File: src/rtl/eth_tx_arb_pkg.sv
// eth_tx_arb_pkg: shared state, grant encodings and defaults for the Ethernet TX arbiter
package eth_tx_arb_pkg;
  typedef enum logic [1:0] {IDLE = 2'd0, XFER = 2'd1, GAP = 2'd2} state_e;
  localparam logic [1:0] GNT_NONE = 2'd0;
  localparam logic [1:0] GNT_ARP = 2'd1;
  localparam logic [1:0] GNT_ICMP = 2'd2;
  localparam logic [1:0] GNT_UDP = 2'd3;
  localparam int IFG_DEFAULT = 12;
  localparam int MAX_CONSEC_DEFAULT = 4;
endpackage

File: src/rtl/eth_tx_arbiter_if.sv
// eth_tx_arbiter_if: byte-wide valid/ready stream with end-of-frame marker
interface eth_tx_arbiter_if;
  logic [7:0] tdata;
  logic tvalid;
  logic tlast;
  logic tready;
  modport master (output tdata, tvalid, tlast, input tready);
  modport slave (input tdata, tvalid, tlast, output tready);
endinterface

File: src/rtl/eth_tx_arb_sel.sv
// eth_tx_arb_sel: fixed-priority ARP > ICMP > UDP picker with UDP starvation override
module eth_tx_arb_sel
  import eth_tx_arb_pkg::*;
(
  input  logic       arp_valid_i,
  input  logic       icmp_valid_i,
  input  logic       udp_valid_i,
  input  logic [3:0] consec_i,
  input  logic [3:0] max_consec_i,
  output logic [1:0] grant_o,
  output logic       consec_inc_o
);
  logic starve;
  assign starve = udp_valid_i && consec_i == max_consec_i;
  assign grant_o = starve ? GNT_UDP : arp_valid_i ? GNT_ARP : icmp_valid_i ? GNT_ICMP : udp_valid_i ? GNT_UDP : GNT_NONE;
  assign consec_inc_o = udp_valid_i && !starve && (arp_valid_i || icmp_valid_i);
endmodule

File: src/rtl/eth_tx_arbiter.sv
// eth_tx_arbiter: frame-atomic three-source TX byte stream arbiter with inter-frame gap
module eth_tx_arbiter
  import eth_tx_arb_pkg::*;
#(
  parameter int IFG_CYCLES = IFG_DEFAULT,
  parameter int MAX_CONSEC = MAX_CONSEC_DEFAULT
) (
  input  logic             gmii_tx_clk,
  input  logic             gmii_rst,
  eth_tx_arbiter_if.slave  s_arp,
  eth_tx_arbiter_if.slave  s_icmp,
  eth_tx_arbiter_if.slave  s_udp,
  eth_tx_arbiter_if.master m,
  output logic [1:0]       grant_o,
  output logic             busy_o,
  output logic             frame_done_o
);
  localparam int GW = IFG_CYCLES > 1 ? $clog2(IFG_CYCLES + 1) : 1;
  localparam logic [GW-1:0] IFG = GW'(IFG_CYCLES);
  localparam logic [3:0] MAXC = 4'(MAX_CONSEC);
  state_e state_q, state_d;
  logic [1:0] grant_q, grant_d, nxt_grant;
  logic [3:0] consec_q, consec_d;
  logic [GW-1:0] gap_q, gap_d;
  logic done_q, consec_inc, fire;
  eth_tx_arb_sel u_sel (
    .arp_valid_i  (s_arp.tvalid),
    .icmp_valid_i (s_icmp.tvalid),
    .udp_valid_i  (s_udp.tvalid),
    .consec_i     (consec_q),
    .max_consec_i (MAXC),
    .grant_o      (nxt_grant),
    .consec_inc_o (consec_inc)
  );
  // grant_q is GNT_NONE outside XFER, so the mux alone gates the stream
  assign m.tdata = grant_q == GNT_ARP ? s_arp.tdata : grant_q == GNT_ICMP ? s_icmp.tdata : s_udp.tdata;
  assign m.tlast = grant_q == GNT_ARP ? s_arp.tlast : grant_q == GNT_ICMP ? s_icmp.tlast : s_udp.tlast;
  assign m.tvalid = grant_q == GNT_ARP ? s_arp.tvalid : grant_q == GNT_ICMP ? s_icmp.tvalid : grant_q == GNT_UDP && s_udp.tvalid;
  assign s_arp.tready = grant_q == GNT_ARP && m.tready;
  assign s_icmp.tready = grant_q == GNT_ICMP && m.tready;
  assign s_udp.tready = grant_q == GNT_UDP && m.tready;
  assign fire = m.tvalid && m.tready && m.tlast;
  assign grant_o = grant_q;
  assign busy_o = state_q != IDLE;
  assign frame_done_o = done_q;
  always_comb begin
    state_d = state_q;
    grant_d = grant_q;
    consec_d = consec_q;
    gap_d = gap_q;
    if (state_q == IDLE) begin
      consec_d = consec_inc ? (consec_q == MAXC ? consec_q : consec_q + 4'd1) : 4'd0;
      if (nxt_grant != GNT_NONE) begin
        grant_d = nxt_grant;
        state_d = XFER;
      end
    end else if (state_q == XFER) begin
      if (fire) begin
        grant_d = GNT_NONE;
        gap_d = IFG;
        state_d = IFG_CYCLES == 0 ? IDLE : GAP;
      end
    end else begin
      gap_d = gap_q - GW'(1);
      state_d = gap_q == GW'(1) ? IDLE : GAP;
    end
  end
  always_ff @(posedge gmii_tx_clk) begin
    if (gmii_rst) begin
      state_q <= IDLE;
      grant_q <= GNT_NONE;
      consec_q <= 4'd0;
      gap_q <= '0;
      done_q <= 1'b0;
    end else begin
      state_q <= state_d;
      grant_q <= grant_d;
      consec_q <= consec_d;
      gap_q <= gap_d;
      done_q <= fire;
    end
  end
endmodule

File: src/flat_wrapper.sv
// flat-port wrapper written by rule: the top's interface ports become plain ports
module eth_tx_arbiter_flat import eth_tx_arb_pkg::*;
#(
  parameter int IFG_CYCLES = IFG_DEFAULT,
  parameter int MAX_CONSEC = MAX_CONSEC_DEFAULT
)
  (gmii_tx_clk, gmii_rst, grant_o, busy_o, frame_done_o, s_arp_tdata, s_arp_tvalid, s_arp_tlast, s_arp_tready, s_icmp_tdata, s_icmp_tvalid, s_icmp_tlast, s_icmp_tready, s_udp_tdata, s_udp_tvalid, s_udp_tlast, s_udp_tready, m_tdata, m_tvalid, m_tlast, m_tready);
  eth_tx_arbiter_if s_arp_i ();
  eth_tx_arbiter_if s_icmp_i ();
  eth_tx_arbiter_if s_udp_i ();
  eth_tx_arbiter_if m_i ();
  input  logic gmii_tx_clk;
  input  logic gmii_rst;
  output logic [1:0] grant_o;
  output logic busy_o;
  output logic frame_done_o;
  input wire logic [$bits(s_arp_i.tdata)-1:0] s_arp_tdata;
  input wire logic [$bits(s_arp_i.tvalid)-1:0] s_arp_tvalid;
  input wire logic [$bits(s_arp_i.tlast)-1:0] s_arp_tlast;
  output wire logic [$bits(s_arp_i.tready)-1:0] s_arp_tready;
  input wire logic [$bits(s_icmp_i.tdata)-1:0] s_icmp_tdata;
  input wire logic [$bits(s_icmp_i.tvalid)-1:0] s_icmp_tvalid;
  input wire logic [$bits(s_icmp_i.tlast)-1:0] s_icmp_tlast;
  output wire logic [$bits(s_icmp_i.tready)-1:0] s_icmp_tready;
  input wire logic [$bits(s_udp_i.tdata)-1:0] s_udp_tdata;
  input wire logic [$bits(s_udp_i.tvalid)-1:0] s_udp_tvalid;
  input wire logic [$bits(s_udp_i.tlast)-1:0] s_udp_tlast;
  output wire logic [$bits(s_udp_i.tready)-1:0] s_udp_tready;
  output wire logic [$bits(m_i.tdata)-1:0] m_tdata;
  output wire logic [$bits(m_i.tvalid)-1:0] m_tvalid;
  output wire logic [$bits(m_i.tlast)-1:0] m_tlast;
  input wire logic [$bits(m_i.tready)-1:0] m_tready;
  assign s_arp_i.tdata = s_arp_tdata;
  assign s_arp_i.tvalid = s_arp_tvalid;
  assign s_arp_i.tlast = s_arp_tlast;
  assign s_arp_tready = s_arp_i.tready;
  assign s_icmp_i.tdata = s_icmp_tdata;
  assign s_icmp_i.tvalid = s_icmp_tvalid;
  assign s_icmp_i.tlast = s_icmp_tlast;
  assign s_icmp_tready = s_icmp_i.tready;
  assign s_udp_i.tdata = s_udp_tdata;
  assign s_udp_i.tvalid = s_udp_tvalid;
  assign s_udp_i.tlast = s_udp_tlast;
  assign s_udp_tready = s_udp_i.tready;
  assign m_tdata = m_i.tdata;
  assign m_tvalid = m_i.tvalid;
  assign m_tlast = m_i.tlast;
  assign m_i.tready = m_tready;
  eth_tx_arbiter #(.IFG_CYCLES(IFG_CYCLES), .MAX_CONSEC(MAX_CONSEC)) u_core (.gmii_tx_clk(gmii_tx_clk), .gmii_rst(gmii_rst), .s_arp(s_arp_i), .s_icmp(s_icmp_i), .s_udp(s_udp_i), .m(m_i), .grant_o(grant_o), .busy_o(busy_o), .frame_done_o(frame_done_o));
endmodule
File: config.mk
export PLATFORM = ihp-sg13g2
export DESIGN_NAME = eth_tx_arbiter_flat
export DESIGN_NICKNAME = d
export VERILOG_FILES = /design/src/rtl/eth_tx_arb_pkg.sv /design/src/rtl/eth_tx_arbiter_if.sv /design/src/rtl/eth_tx_arb_sel.sv /design/src/rtl/eth_tx_arbiter.sv /design/src/flat_wrapper.sv
export SDC_FILE = /design/constraint.sdc
export NUM_CORES = 1
export LEC_CHECK = 0
export ABC_AREA = 1
export BUFFER_PORTS_ARGS = -buffer_cell sg13g2_buf_4
export CORE_AREA = 25 25 88 91
export DETAILED_ROUTE_END_ITERATION = 12
export DIE_AREA = 0 0 113 116
export HOLD_SLACK_MARGIN = 0.15
export MAX_ROUTING_LAYER = Metal4
export PLACE_DENSITY = 0.8
export SLEW_MARGIN = 10
export SYNTH_ARGS = -nofsm -noshare
export SYNTH_HDL_FRONTEND = slang
export SYNTH_HIERARCHICAL = 1
export SYNTH_SLANG_ARGS = --single-unit
File: constraint.sdc
create_clock -name gmii_tx_clk -period 1.5 [get_ports gmii_tx_clk]
set_clock_uncertainty 0.05 [all_clocks]
set_input_delay 0.15 -clock gmii_tx_clk [delete_from_list [all_inputs] [get_ports gmii_tx_clk]]
set_output_delay 0.15 -clock gmii_tx_clk [all_outputs]
set_load 0.005 [all_outputs]
==> results_dict.tcl, run 1 <==
set metrics [dict create \
    clockRootBuffer "buf_2" \
    setup_viol 0 \
    top_usage_layer "Metal2" \
    cp-start-kind "flip-flop" \
    multi_input_comb_area_sq_um 1050 \
    peakVddDrop_v 0.00287 \
    reg2reg_slack_ns 0.20 \
    cpMostUsedCell "nor2_1" \
    p_sw_mw 0.311 \
    dpl.hpwl_mm 4.53 \
    setup_tns_ns 0 \
    grt_pass1_wl_mm 7.73 \
    antenna_found_initial 0 \
    worst-path-max-fanout 6 \
    wirelength_mm 5.10 \
    grt_max_degree 9 \
    maxCapViolations 0 \
    critPathMaxStageDelay_ns 0.25 \
    num_rows 17 \
    p_seq_share_pct 51.9 \
    core_region_area_sq_um 4010 \
    tightest_slew_ns 0.205 \
    crit_path_top_delay_cell "dfrbpq_1" \
    firstDrtPassIters 4 \
    yosysSeqAreaShare_pct 33.6 \
    overflow 0 \
    netlist_area_sq_um 1890 \
    grt_pass1_vias 1149 \
    switching_share_pct 28.6 \
    via_per_inst 5.16 \
    regArea_sq_um 637 \
    cts_sinks 13 \
    fin_crit_sh_pct 86.8 \
    n_tap_cell 0 \
    gr-usage-metal3_pct 7.64 \
    drive_gt1_share_pct 27.7 \
    dp.cells 233 \
    cts_tree "built" \
    combPwrFrac_pct 37.6 \
    path_delay_family "simple AND/OR/NAND/NOR gates" \
    critPathKind "reg -> reg" \
    cts_resized 0 \
    clock_latency_ns 0.18 \
    die-width_um 113 \
    power.leakage_nw 94.5 \
    syn_to_final_growth_pct 47.4 \
    port_buffers 49 \
    synth_cells 165 \
    grt_use_metal2_pct 14.5 \
    routedWlPerCell_um 21.4 \
    fillCellCount 215 \
    postCtsSetupBuffers 0 \
    status "finished clean" \
    vias 1228 \
    r2r-start "u_core/consec_q[0]" \
    nets 272 \
    boundaryPins 50 \
    drt_iter0_drc 105 \
    powerDensity_nw_per_um2 389 \
    p_int_mw 0.777 \
    reg2reg_to "u_core/consec_q[3]" \
    min_from "m_tready" \
    slew_viol_final 0 \
    pre_cts_slack_ns 0.234 \
    worstRegToRegCells 11 \
    die_h_um 116 \
    diodes 0 \
    setup_slack_ns 0.198 \
    p_clk_share_pct 10.4 \
    crit_buf_inv 1 \
    end_kind "flip-flop" \
    hold_end "u_core/frame_done_o" \
    initial_core_util_pct 47.2 \
    htree_levels 1 \
    clk_pin_slew_ns 0.08 \
    drv_fanout 0 \
    detail-route-antenna-nets 0 \
    max-slew-margin-rel_pct 91.8 \
    required_ns 1.50 \
    crit_chain "inv_2, nor2_1, nor2_1, nand3_1, nor2b_1, nor2b_1, nand3_1, nand2_1, nor3_1, nor2_1, nor3_1" \
    min_period_ns 1.30 \
    ys_ff_latch 13 \
    use_metal4_pct 0 \
    yosysUniqueCellTypes 25 \
    arrival_ns 1.31 \
    fmax_mhz 768 \
    drc_errors 0 \
    die-area_sq_um 13100 \
    rsz0062_at_grt "no" \
    cts_buffer_depth 2 \
    gp_congestion 0.760 \
    finalHoldViolations 0 \
    yosys_warnings 5 \
    hold_depth 5 \
    min_path_type "in -> reg" \
    stdcell_count 238 \
    grt_usage_pct 7.40 \
    synth.avg_cell_area_sq_um 11.5 \
    cts_buffers 3 \
]
-- logic make-up after synthesis --
group                     share of synthesized area, %
DFF                                               33.6
and+or+nand+nor                                   36.1
AOI/OAI and AO/OA                                 17.0
buffers and inverters                             10.2
other                                            0.766
xor gates and xnor gates                          2.30
-- flip-flops by register name (all words and copies together), names as in the netlist --
name                 cells
u_core/state_q           2
u_core/frame_done_o      1
u_core/grant_o           2
u_core/consec_q          4
u_core/gap_q             4
-- area by class of cell --
type | count | share of cell area [%]
flip-flops and latches | 13 | 22.8
repair buffers | 53 | 26.8
multi-input cells | 117 | 37.6
clock buffers | 3 | 0.975
tie cells | 20 | 5.20
clock inverters | 1 | 0.195
inverters | 31 | 6.37
-- synthesized netlist by cell type --
cell type  count  area, sq um
nand2b_1       2         18.1
inv_1         28          152
o21ai_1        8         72.6
nand3_1        9         81.6
tiehi          1         7.26
nor2_1        14          102
xor2_1         1         14.5
buf_1          2         14.5
nor2_2         3         32.7
and2_1         1         9.07
and4_1         1         14.5
nor2b_1        5         45.4
inv_4          1         10.9
nand3b_1       1         12.7
a22oi_1        8         86.8
nand2_1       29          210
a21oi_1       18          163
tielo          1         7.26
inv_2          2         14.5
and3_1         1         12.7
nor3_1         6         54.4
nor2b_2        2         25.4
nand2_2        6         65.3
xnor2_1        2         29.0
dfrbpq_1      13          637
-- cells in the final DEF (no fill, tap or decap) --
| cell | count |
|---|---|
| xor2_1 | 1 |
| tiehi | 15 |
| nor2_1 | 14 |
| nand3b_1 | 1 |
| buf_2 | 3 |
| a22oi_1 | 8 |
| dlygate4sd3_1 | 1 |
| a21oi_1 | 18 |
| o21ai_1 | 8 |
| buf_4 | 49 |
| nand2_1 | 29 |
| nor2b_1 | 5 |
| and3_1 | 1 |
| nor2_2 | 3 |
| nand2b_1 | 2 |
| inv_4 | 1 |
| dfrbpq_1 | 13 |
| and2_1 | 1 |
| tielo | 5 |
| nand3_1 | 9 |
| nor2b_2 | 2 |
| inv_2 | 2 |
| nor3_1 | 6 |
| buf_1 | 3 |
| xnor2_1 | 2 |
| inv_1 | 29 |
| and4_1 | 1 |
| nand2_2 | 6 |
-- stage by stage --
stage | power (mW) | instance area, sq um | util, % | hold WS, ns
after CTS | 1.09 | 2790 | 69.6 | 0.210
after global placement | 0.961 | 2740 | 68.4 | 0.255
after detailed placement | 0.982 | 2740 | 68.4 | 0.262
after global routing | 1.16 | 2790 | 69.6 | 0.214
after floorplan | 0.778 | 2020 | - | 0.153
final | 1.09 | 2790 | 69.6 | 0.208
-- power groups by stage --
stage	Sequential, mW	Clock, mW	Combinational (mW)
5_1_grt	0.568	0.134	0.453
2_1_floorplan	0.564	0	0.213
3_3_place_gp	0.571	0	0.390
6_report	0.565	0.114	0.409
3_5_place_dp	0.574	0	0.408
4_1_cts	0.564	0.119	0.412
-- per-layer routing --
layer	wire, um	up-vias
Metal2	2680	524
Metal3	2280	41
Metal4	131	0
Metal1	-	663
Metal5	0	-
-- repair_timing --
| action | CTS | global route |
|---|---|---|
| setup endpoints to repair | 0 | 0 |
| endpoints found under the hold margin | 6 | 0 |
| hold buffers | 1 | 0 |
-- worst max path at each step --
stage                       startpoint                 end  cells after the start
finish              u_core/consec_q[0]  u_core/consec_q[3]                     11
global placement    u_core/consec_q[0]  u_core/consec_q[3]                     11
detailed placement  u_core/consec_q[0]  u_core/consec_q[3]                     11
global route        u_core/consec_q[0]  u_core/consec_q[3]                     11
floorplan           u_core/consec_q[1]  u_core/consec_q[3]                      9
CTS                  u_core/grant_o[1]          m_tdata[4]                      5
-- worst reg2reg max path: cells and delay by family (launching register included) --
kind                   cells  stage delay, ns
flip-flops                 1            0.25
buffers and inverters      1            0.05
AND/OR/NAND/NOR           10            0.83
Power figures use the tool's default switching activity.
==> run 2, diff against run 1 <==
- ABC_AREA: 1 -> default
- CORE_AREA: 25 25 88 91 -> default
- CORE_MARGIN: default -> 25
- CORE_UTILIZATION: default -> 50
- DIE_AREA: 0 0 113 116 -> default
- GPL_ROUTABILITY_DRIVEN: default -> 0
- PLACE_DENSITY: 0.8 -> 0.81
==> results_dict.tcl, run 2 <==
set metrics [dict create \
    vias 1327 \
    min_path_type "in -> reg" \
    route.metal4.wl_um 308 \
    setup_tns_ns 0 \
    layout_common_cells "buf_4, nand2b_1, o21ai_1, a21oi_1, tiehi" \
    max-slew-margin-rel_pct 92.3 \
    wirelength_mm 5.73 \
    worstRegToRegCells 5 \
    clockRootBuffer "buf_2" \
    drc_errors 0 \
    tightest_slew_ns 0.194 \
    grt_pass1_vias 1282 \
    crit_chain "buf_2, buf_2, buf_1, nand2b_1, o21ai_1, a21oi_1, buf_4" \
    initial_core_util_pct 53.2 \
    finalHoldViolations 0 \
    yosys_warnings 5 \
    die-area_sq_um 12900 \
    hold_end "u_core/consec_q[1]" \
    grt_pass1_wl_mm 8.83 \
    maxCapViolations 0 \
    top_layer "Metal4" \
    final_common_cell "buf_4" \
    peakVddDrop_v 0.00261 \
    power.leakage_nw 73.7 \
    rsz0062_at_grt "no" \
    num_rows 16 \
    min_period_ns 1.37 \
    drive_gt1_share_pct 25.5 \
    setup_slack_ns 0.127 \
    metal3_length_mm 2.03 \
    synth_area_leaders "dfrbpq_1, mux2_1, a21oi_1" \
    synth_common_cells "a21oi_1, nand2b_1, o21ai_1" \
    synth-main-ff-cell "dfrbpq_1" \
    n_tap_cell 0 \
    powerDensity_nw_per_um2 300 \
    status "finished clean" \
    routedWlPerCell_um 24.8 \
    synth_cells 150 \
    critPathMaxStageDelay_ns 0.28 \
    postCtsSetupBuffers 0 \
    drv_fanout 0 \
    reg2reg_to "u_core/frame_done_o" \
    hold_depth 5 \
    grt_usage_pct 8.79 \
    end_kind "primary output" \
    r2r-start "u_core/grant_o[1]" \
    cts_buffers 3 \
    via_per_inst 5.74 \
    required_ns 1.30 \
    netlist_area_sq_um 2020 \
    fin_crit_sh_pct 91.5 \
    synth.avg_cell_area_sq_um 13.5 \
    overflow 0 \
    firstDrtPassIters 4 \
    fmax_mhz 728 \
    dpl.hpwl_mm 5.02 \
    arrival_ns 1.17 \
    metal2_length_mm 3.39 \
    core_region_area_sq_um 3800 \
    drt_iter0_drc 98 \
    startpoint "u_core/grant_o[1]" \
    ys_ff_latch 13 \
    antenna_found_initial 0 \
    pre_cts_slack_ns 0.238 \
    detail-route-antenna-nets 0 \
    die-width_um 114 \
    clk_pin_slew_ns 0.07 \
    boundaryPins 50 \
    reg_top3 "u_core/consec_q: 4 flops, u_core/gap_q: 4 flops" \
    slew_viol_final 0 \
    setup_viol 0 \
    clock_latency_ns 0.18 \
    htree_levels 1 \
    cts_sinks 13 \
    cts_tree "built" \
    cpMostUsedCell "buf_2" \
    crit_path_top_delay_cell "dfrbpq_1" \
    min_from "s_udp_tvalid" \
    reg2reg_slack_ns 0.20 \
    nets 265 \
    netlist.area_leader.share_pct 31.5 \
    syn_to_final_growth_pct 48.1 \
    critPathKind "reg -> out" \
    yosysUniqueCellTypes 30 \
    worst-path-max-fanout 8 \
    grt_max_degree 9 \
    diodes 0 \
    yosysSeqAreaShare_pct 31.5 \
    cp-start-kind "flip-flop" \
    port_buffers 49 \
    synth_area_leader_cell "dfrbpq_1" \
    die_h_um 114 \
    cts_buffer_depth 2 \
]
-- run 2: cell count changes after synthesis, moves of 3 or more --
cell      before  now
mux2_1         0   12
and2_1         1    4
buf_2          0    3
nand2b_1       2   15
nand2_1       29    8
nand3_1        9    1
a21oi_1       18   15
nand4_1        0    7
a22oi_1        8    3
inv_1         28    7
nand2_2        6    0
o21ai_1        8   15
-- run 2: final cells by class --
| class | instances | area, sq um |
|---|---|---|
| multi-input combinational | 121 | 1270 |
| inverter | 8 | 49.0 |
| clock buffer | 3 | 27.2 |
| fill | 174 | 807 |
| tie | 20 | 145 |
| sequential | 13 | 637 |
| clock inverter | 1 | 5.44 |
| timing repair buffer | 65 | 858 |
-- run 2: logic make-up (layout without fill, tap and decap cells) --
kind of cell	Yosys count	in the layout	share of synthesized area (%)
AOI/OAI and AO/OA	36	36	17.0
xor gates and xnor gates	3	3	2.15
buffers and inverters	14	77	4.84
DFF	13	13	31.5
muxes	14	14	12.7
other	2	20	0.718
and+or+nand+nor	68	68	31.0
-- run 2: where the power goes --
group	total, mW	switching [mW]	internal [mW]
clock	0.118	0.0756	0.0424
combinational	0.281	0.120	0.161
sequential	0.499	0.0145	0.484
total	0.898	0.211	0.687
-- run 2: per-layer routing --
layer,vias up,global-route usage [%]
Metal1,679,-
Metal2,592,18.6
Metal3,56,7.90
Metal4,0,0.150
Metal5,-,-
-- run 2: worst max-delay path, delay by kind of cell (launching register included) --
family,cells,cell delay [ns]
AO/OA/AOI/OAI,2,0.13
buffers and inverters,4,0.51
flip-flops,1,0.28
AND/OR/NAND/NOR,1,0.07
-- run 2: worst max path at each step --
stage,endpoint,slack (ns),depth (start not counted)
global route,m_tdata[2],0.003,7
finish,m_tdata[2],0.13,7
floorplan,u_core/consec_q[2],0.44,7
detailed placement,m_tdata[2],0.24,7
CTS,m_tdata[2],0.01,7
global placement,u_core/consec_q[2],0.30,7
-- run 2: per-stage QoR --
step	instances	power (mW)	area [sq um]	util (%)	hold WS, ns
2_1_floorplan	168	0.635	2150	-	0.196
3_3_place_gp	224	0.770	2910	76.5	0.251
3_5_place_dp	224	0.784	2910	76.5	0.258
4_1_cts	231	0.899	2990	78.7	0.247
5_1_grt	231	0.940	3000	78.8	0.269
6_report	231	0.898	3000	78.8	0.257
-- run 2: repair_timing --
item / in CTS / in global routing
hold buffers: 3 / 0
endpoints found under the setup margin: 0 / 4
resized for setup: 0 / 2
hold endpoints to repair: 4 / 0
==> run 3, diff against run 2 <==
- CORE_AREA: default -> 25 25 88 91
- CORE_MARGIN: 25 -> default
- CORE_UTILIZATION: 50 -> default
- DIE_AREA: default -> 0 0 113 116
- PLACE_DENSITY: 0.81 -> 0.79
- SKIP_LAST_GASP: default -> 1
- SYNTH_HIERARCHICAL: 1 -> default
- clock period: 1.5 -> 1.55 ns (I/O delays scaled with it)
==> results_dict.tcl, run 3 <==
set metrics [dict create \
    num_rows 17 \
    vias 1053 \
    r2r-start "u_core.grant_o[0]" \
    die-width_um 113 \
    cts_tree "built" \
    setup_tns_ns 0 \
    fin_crit_sh_pct 89.7 \
    yosysMostFrequentCell "nor2_1" \
    die_h_um 116 \
    fillCellCount 216 \
    crit_path_top_delay_cell "dfrbpq_1" \
    via_per_inst 5.29 \
    boundaryPins 50 \
    clockRootBuffer "buf_2" \
    finalHoldViolations 0 \
    synth.avg_cell_area_sq_um 14.3 \
    endpoint "m_tdata[4]" \
    drt_iter0_drc 58 \
    path_depth 6 \
    p_total_mw 0.818 \
    max-slew-margin-rel_pct 89.5 \
    synth-main-ff-cell "dfrbpq_1" \
    drive_gt1_share_pct 28.1 \
    maxCapViolations 0 \
    clock_latency_ns 0.17 \
    grt_usage_pct 6.77 \
    rsz0062_at_grt "no" \
    yosysUniqueCellTypes 27 \
    synth_area_leader_cell "dfrbpq_1" \
    initial_core_util_pct 46.9 \
    clk_pin_slew_ns 0.08 \
    setup_viol 0 \
    crit_chain "buf_1, buf_2, mux2_1, nor2_1, a21oi_1, buf_4" \
    netlist.area_leader.share_pct 33.9 \
    p_int_mw 0.647 \
    yosys_warnings 1 \
    synth_cells 131 \
    min_path_type "in -> reg" \
    htree_levels 1 \
    postCtsSetupBuffers 0 \
    setup_slack_ns 0.159 \
    reg_top3 "u_core.consec_q: 4 flops, u_core.gap_q: 4 flops" \
    metal2_length_mm 2.80 \
    switching_share_pct 20.9 \
    powerDensity_nw_per_um2 304 \
    port_buffers 49 \
    power.leakage_nw 99.3 \
    reg2reg_slack_ns 0.40 \
    status "finished clean" \
    ys_ff_latch 13 \
    netlist_area_sq_um 1880 \
    detail-route-antenna-nets 0 \
    diodes 0 \
    critPathKind "reg -> out" \
    pre_cts_slack_ns 0.315 \
    core_region_area_sq_um 4010 \
    synth_area_leaders "dfrbpq_1, mux2_1, o21ai_1" \
    cts_buffer_depth 2 \
    cts_sinks 13 \
    grt_pass1_wl_mm 7.11 \
    tightest_slew_ns 0.264 \
    worstRegToRegCells 5 \
    cts_buffers 3 \
    arrival_ns 1.19 \
    p_sw_mw 0.171 \
    grt_max_degree 9 \
    critPathMaxStageDelay_ns 0.27 \
    required_ns 1.34 \
    n_tap_cell 0 \
    nets 233 \
    regArea_sq_um 637 \
    die-area_sq_um 13100 \
    route.metal4.wl_um 64 \
    path_delay_family "buffers and inverters" \
    min_period_ns 1.39 \
    p_clk_share_pct 13.4 \
    end_kind "primary output" \
    drv_fanout 0 \
    grt_pass1_vias 1044 \
    final_common_cell "buf_4" \
    worst-path-max-fanout 8 \
    fmax_mhz 719 \
    crit_buf_inv 3 \
    hold_ws_ns 0.185 \
    startpoint "u_core.grant_o[0]" \
    p_seq_share_pct 58.3 \
    slew_viol_final 0 \
    peakVddDrop_v 0.00799 \
    syn_to_final_growth_pct 43.4 \
    wirelength_mm 4.72 \
    dpl.hpwl_mm 4.22 \
    firstDrtPassIters 4 \
    metal3_length_mm 1.85 \
    reg2reg_to "u_core.grant_o[0]" \
    layout_common_cells "buf_4, nor2_1, o21ai_1" \
    routedWlPerCell_um 23.7 \
    cp-start-kind "flip-flop" \
    synth_common_cells "nor2_1, o21ai_1, dfrbpq_1" \
    combPwrFrac_pct 28.3 \
    drc_errors 0 \
    overflow 0 \
    yosysSeqAreaShare_pct 33.9 \
    multi_input_comb_area_sq_um 1100 \
    antenna_found_initial 0 \
]
## run 3: cell count changes in the layout (fill, tap and decap cells not counted), sizes merged, moves of 4 or more
cell	delta
buf	-4
nand2	-4
nand2b	-6
nand4	-7
nor4	+5
tielo	-5
## run 3: power by group through the flow
stage / combinational (mW) / clock [mW] / sequential, mW
6_report: 0.231 / 0.110 / 0.477
5_1_grt: 0.253 / 0.128 / 0.477
4_1_cts: 0.233 / 0.113 / 0.477
3_5_place_dp: 0.230 / 0 / 0.487
3_3_place_gp: 0.223 / 0 / 0.486
2_1_floorplan: 0.115 / 0 / 0.486
## run 3: area by class of cell
class                           instances  area share, %
Multi-Input combinational cell        103           40.8
Clock buffer                            3           1.01
Clock inverter                          1          0.202
Timing Repair Buffer                   59           29.5
Sequential cell                        13           23.6
Tie cell                               13           3.50
Inverter                                7           1.41
## run 3: how the worst min path moves through the flow
stage,endpoint,slack (ns),startpoint,cells after the start
2_1_floorplan,u_core.gap_q[0],0.16,gmii_rst,1
5_1_grt,u_core.frame_done_o,0.19,m_tready,3
3_5_place_dp,u_core.gap_q[0],0.28,gmii_rst,2
6_report,u_core.frame_done_o,0.19,m_tready,3
4_1_cts,u_core.frame_done_o,0.18,m_tready,3
3_3_place_gp,u_core.gap_q[0],0.27,gmii_rst,2
## run 3: kinds of logic (layout without fill, tap and decap cells)
family	after synthesis	in the layout	synth area share [%]
AOI/OAI and AO/OA	28	28	13.9
DFF	13	13	33.9
buffers and inverters	14	70	7.24
and+or+nand+nor	55	55	26.5
muxes	13	13	12.6
other	1	13	0.386
xor gates and xnor gates	7	7	5.41
## run 3: timing repair
item                                   in CTS  in global routing
gates resized for setup                     0                  1
hold buffers                                1                  0
setup endpoints to repair                   0                  2
endpoints found under the hold margin       3                  0
## run 3: tightest hold or removal path: stages
cell and delay, ns:
buf_4 0.07, and3_1 0.08, and2_1 0.08
## run 3: metrics by stage
stage	utilization [%]	cells	area (sq um)
2_1_floorplan	-	143	1970
3_3_place_gp	66.0	194	2650
3_5_place_dp	66.0	194	2650
4_1_cts	67.2	199	2690
5_1_grt	67.2	199	2700
6_report	67.2	199	2700
## run 3: routing by layer
metal / global-route usage (%) / part of all wire (%) / vias to the layer above
Metal3: 6.80 / 39 / 23
Metal4: 0 / 1.4 / 0
Metal2: 13.5 / 59 / 452
Metal5: - / 0 / -
Metal1: - / - / 578
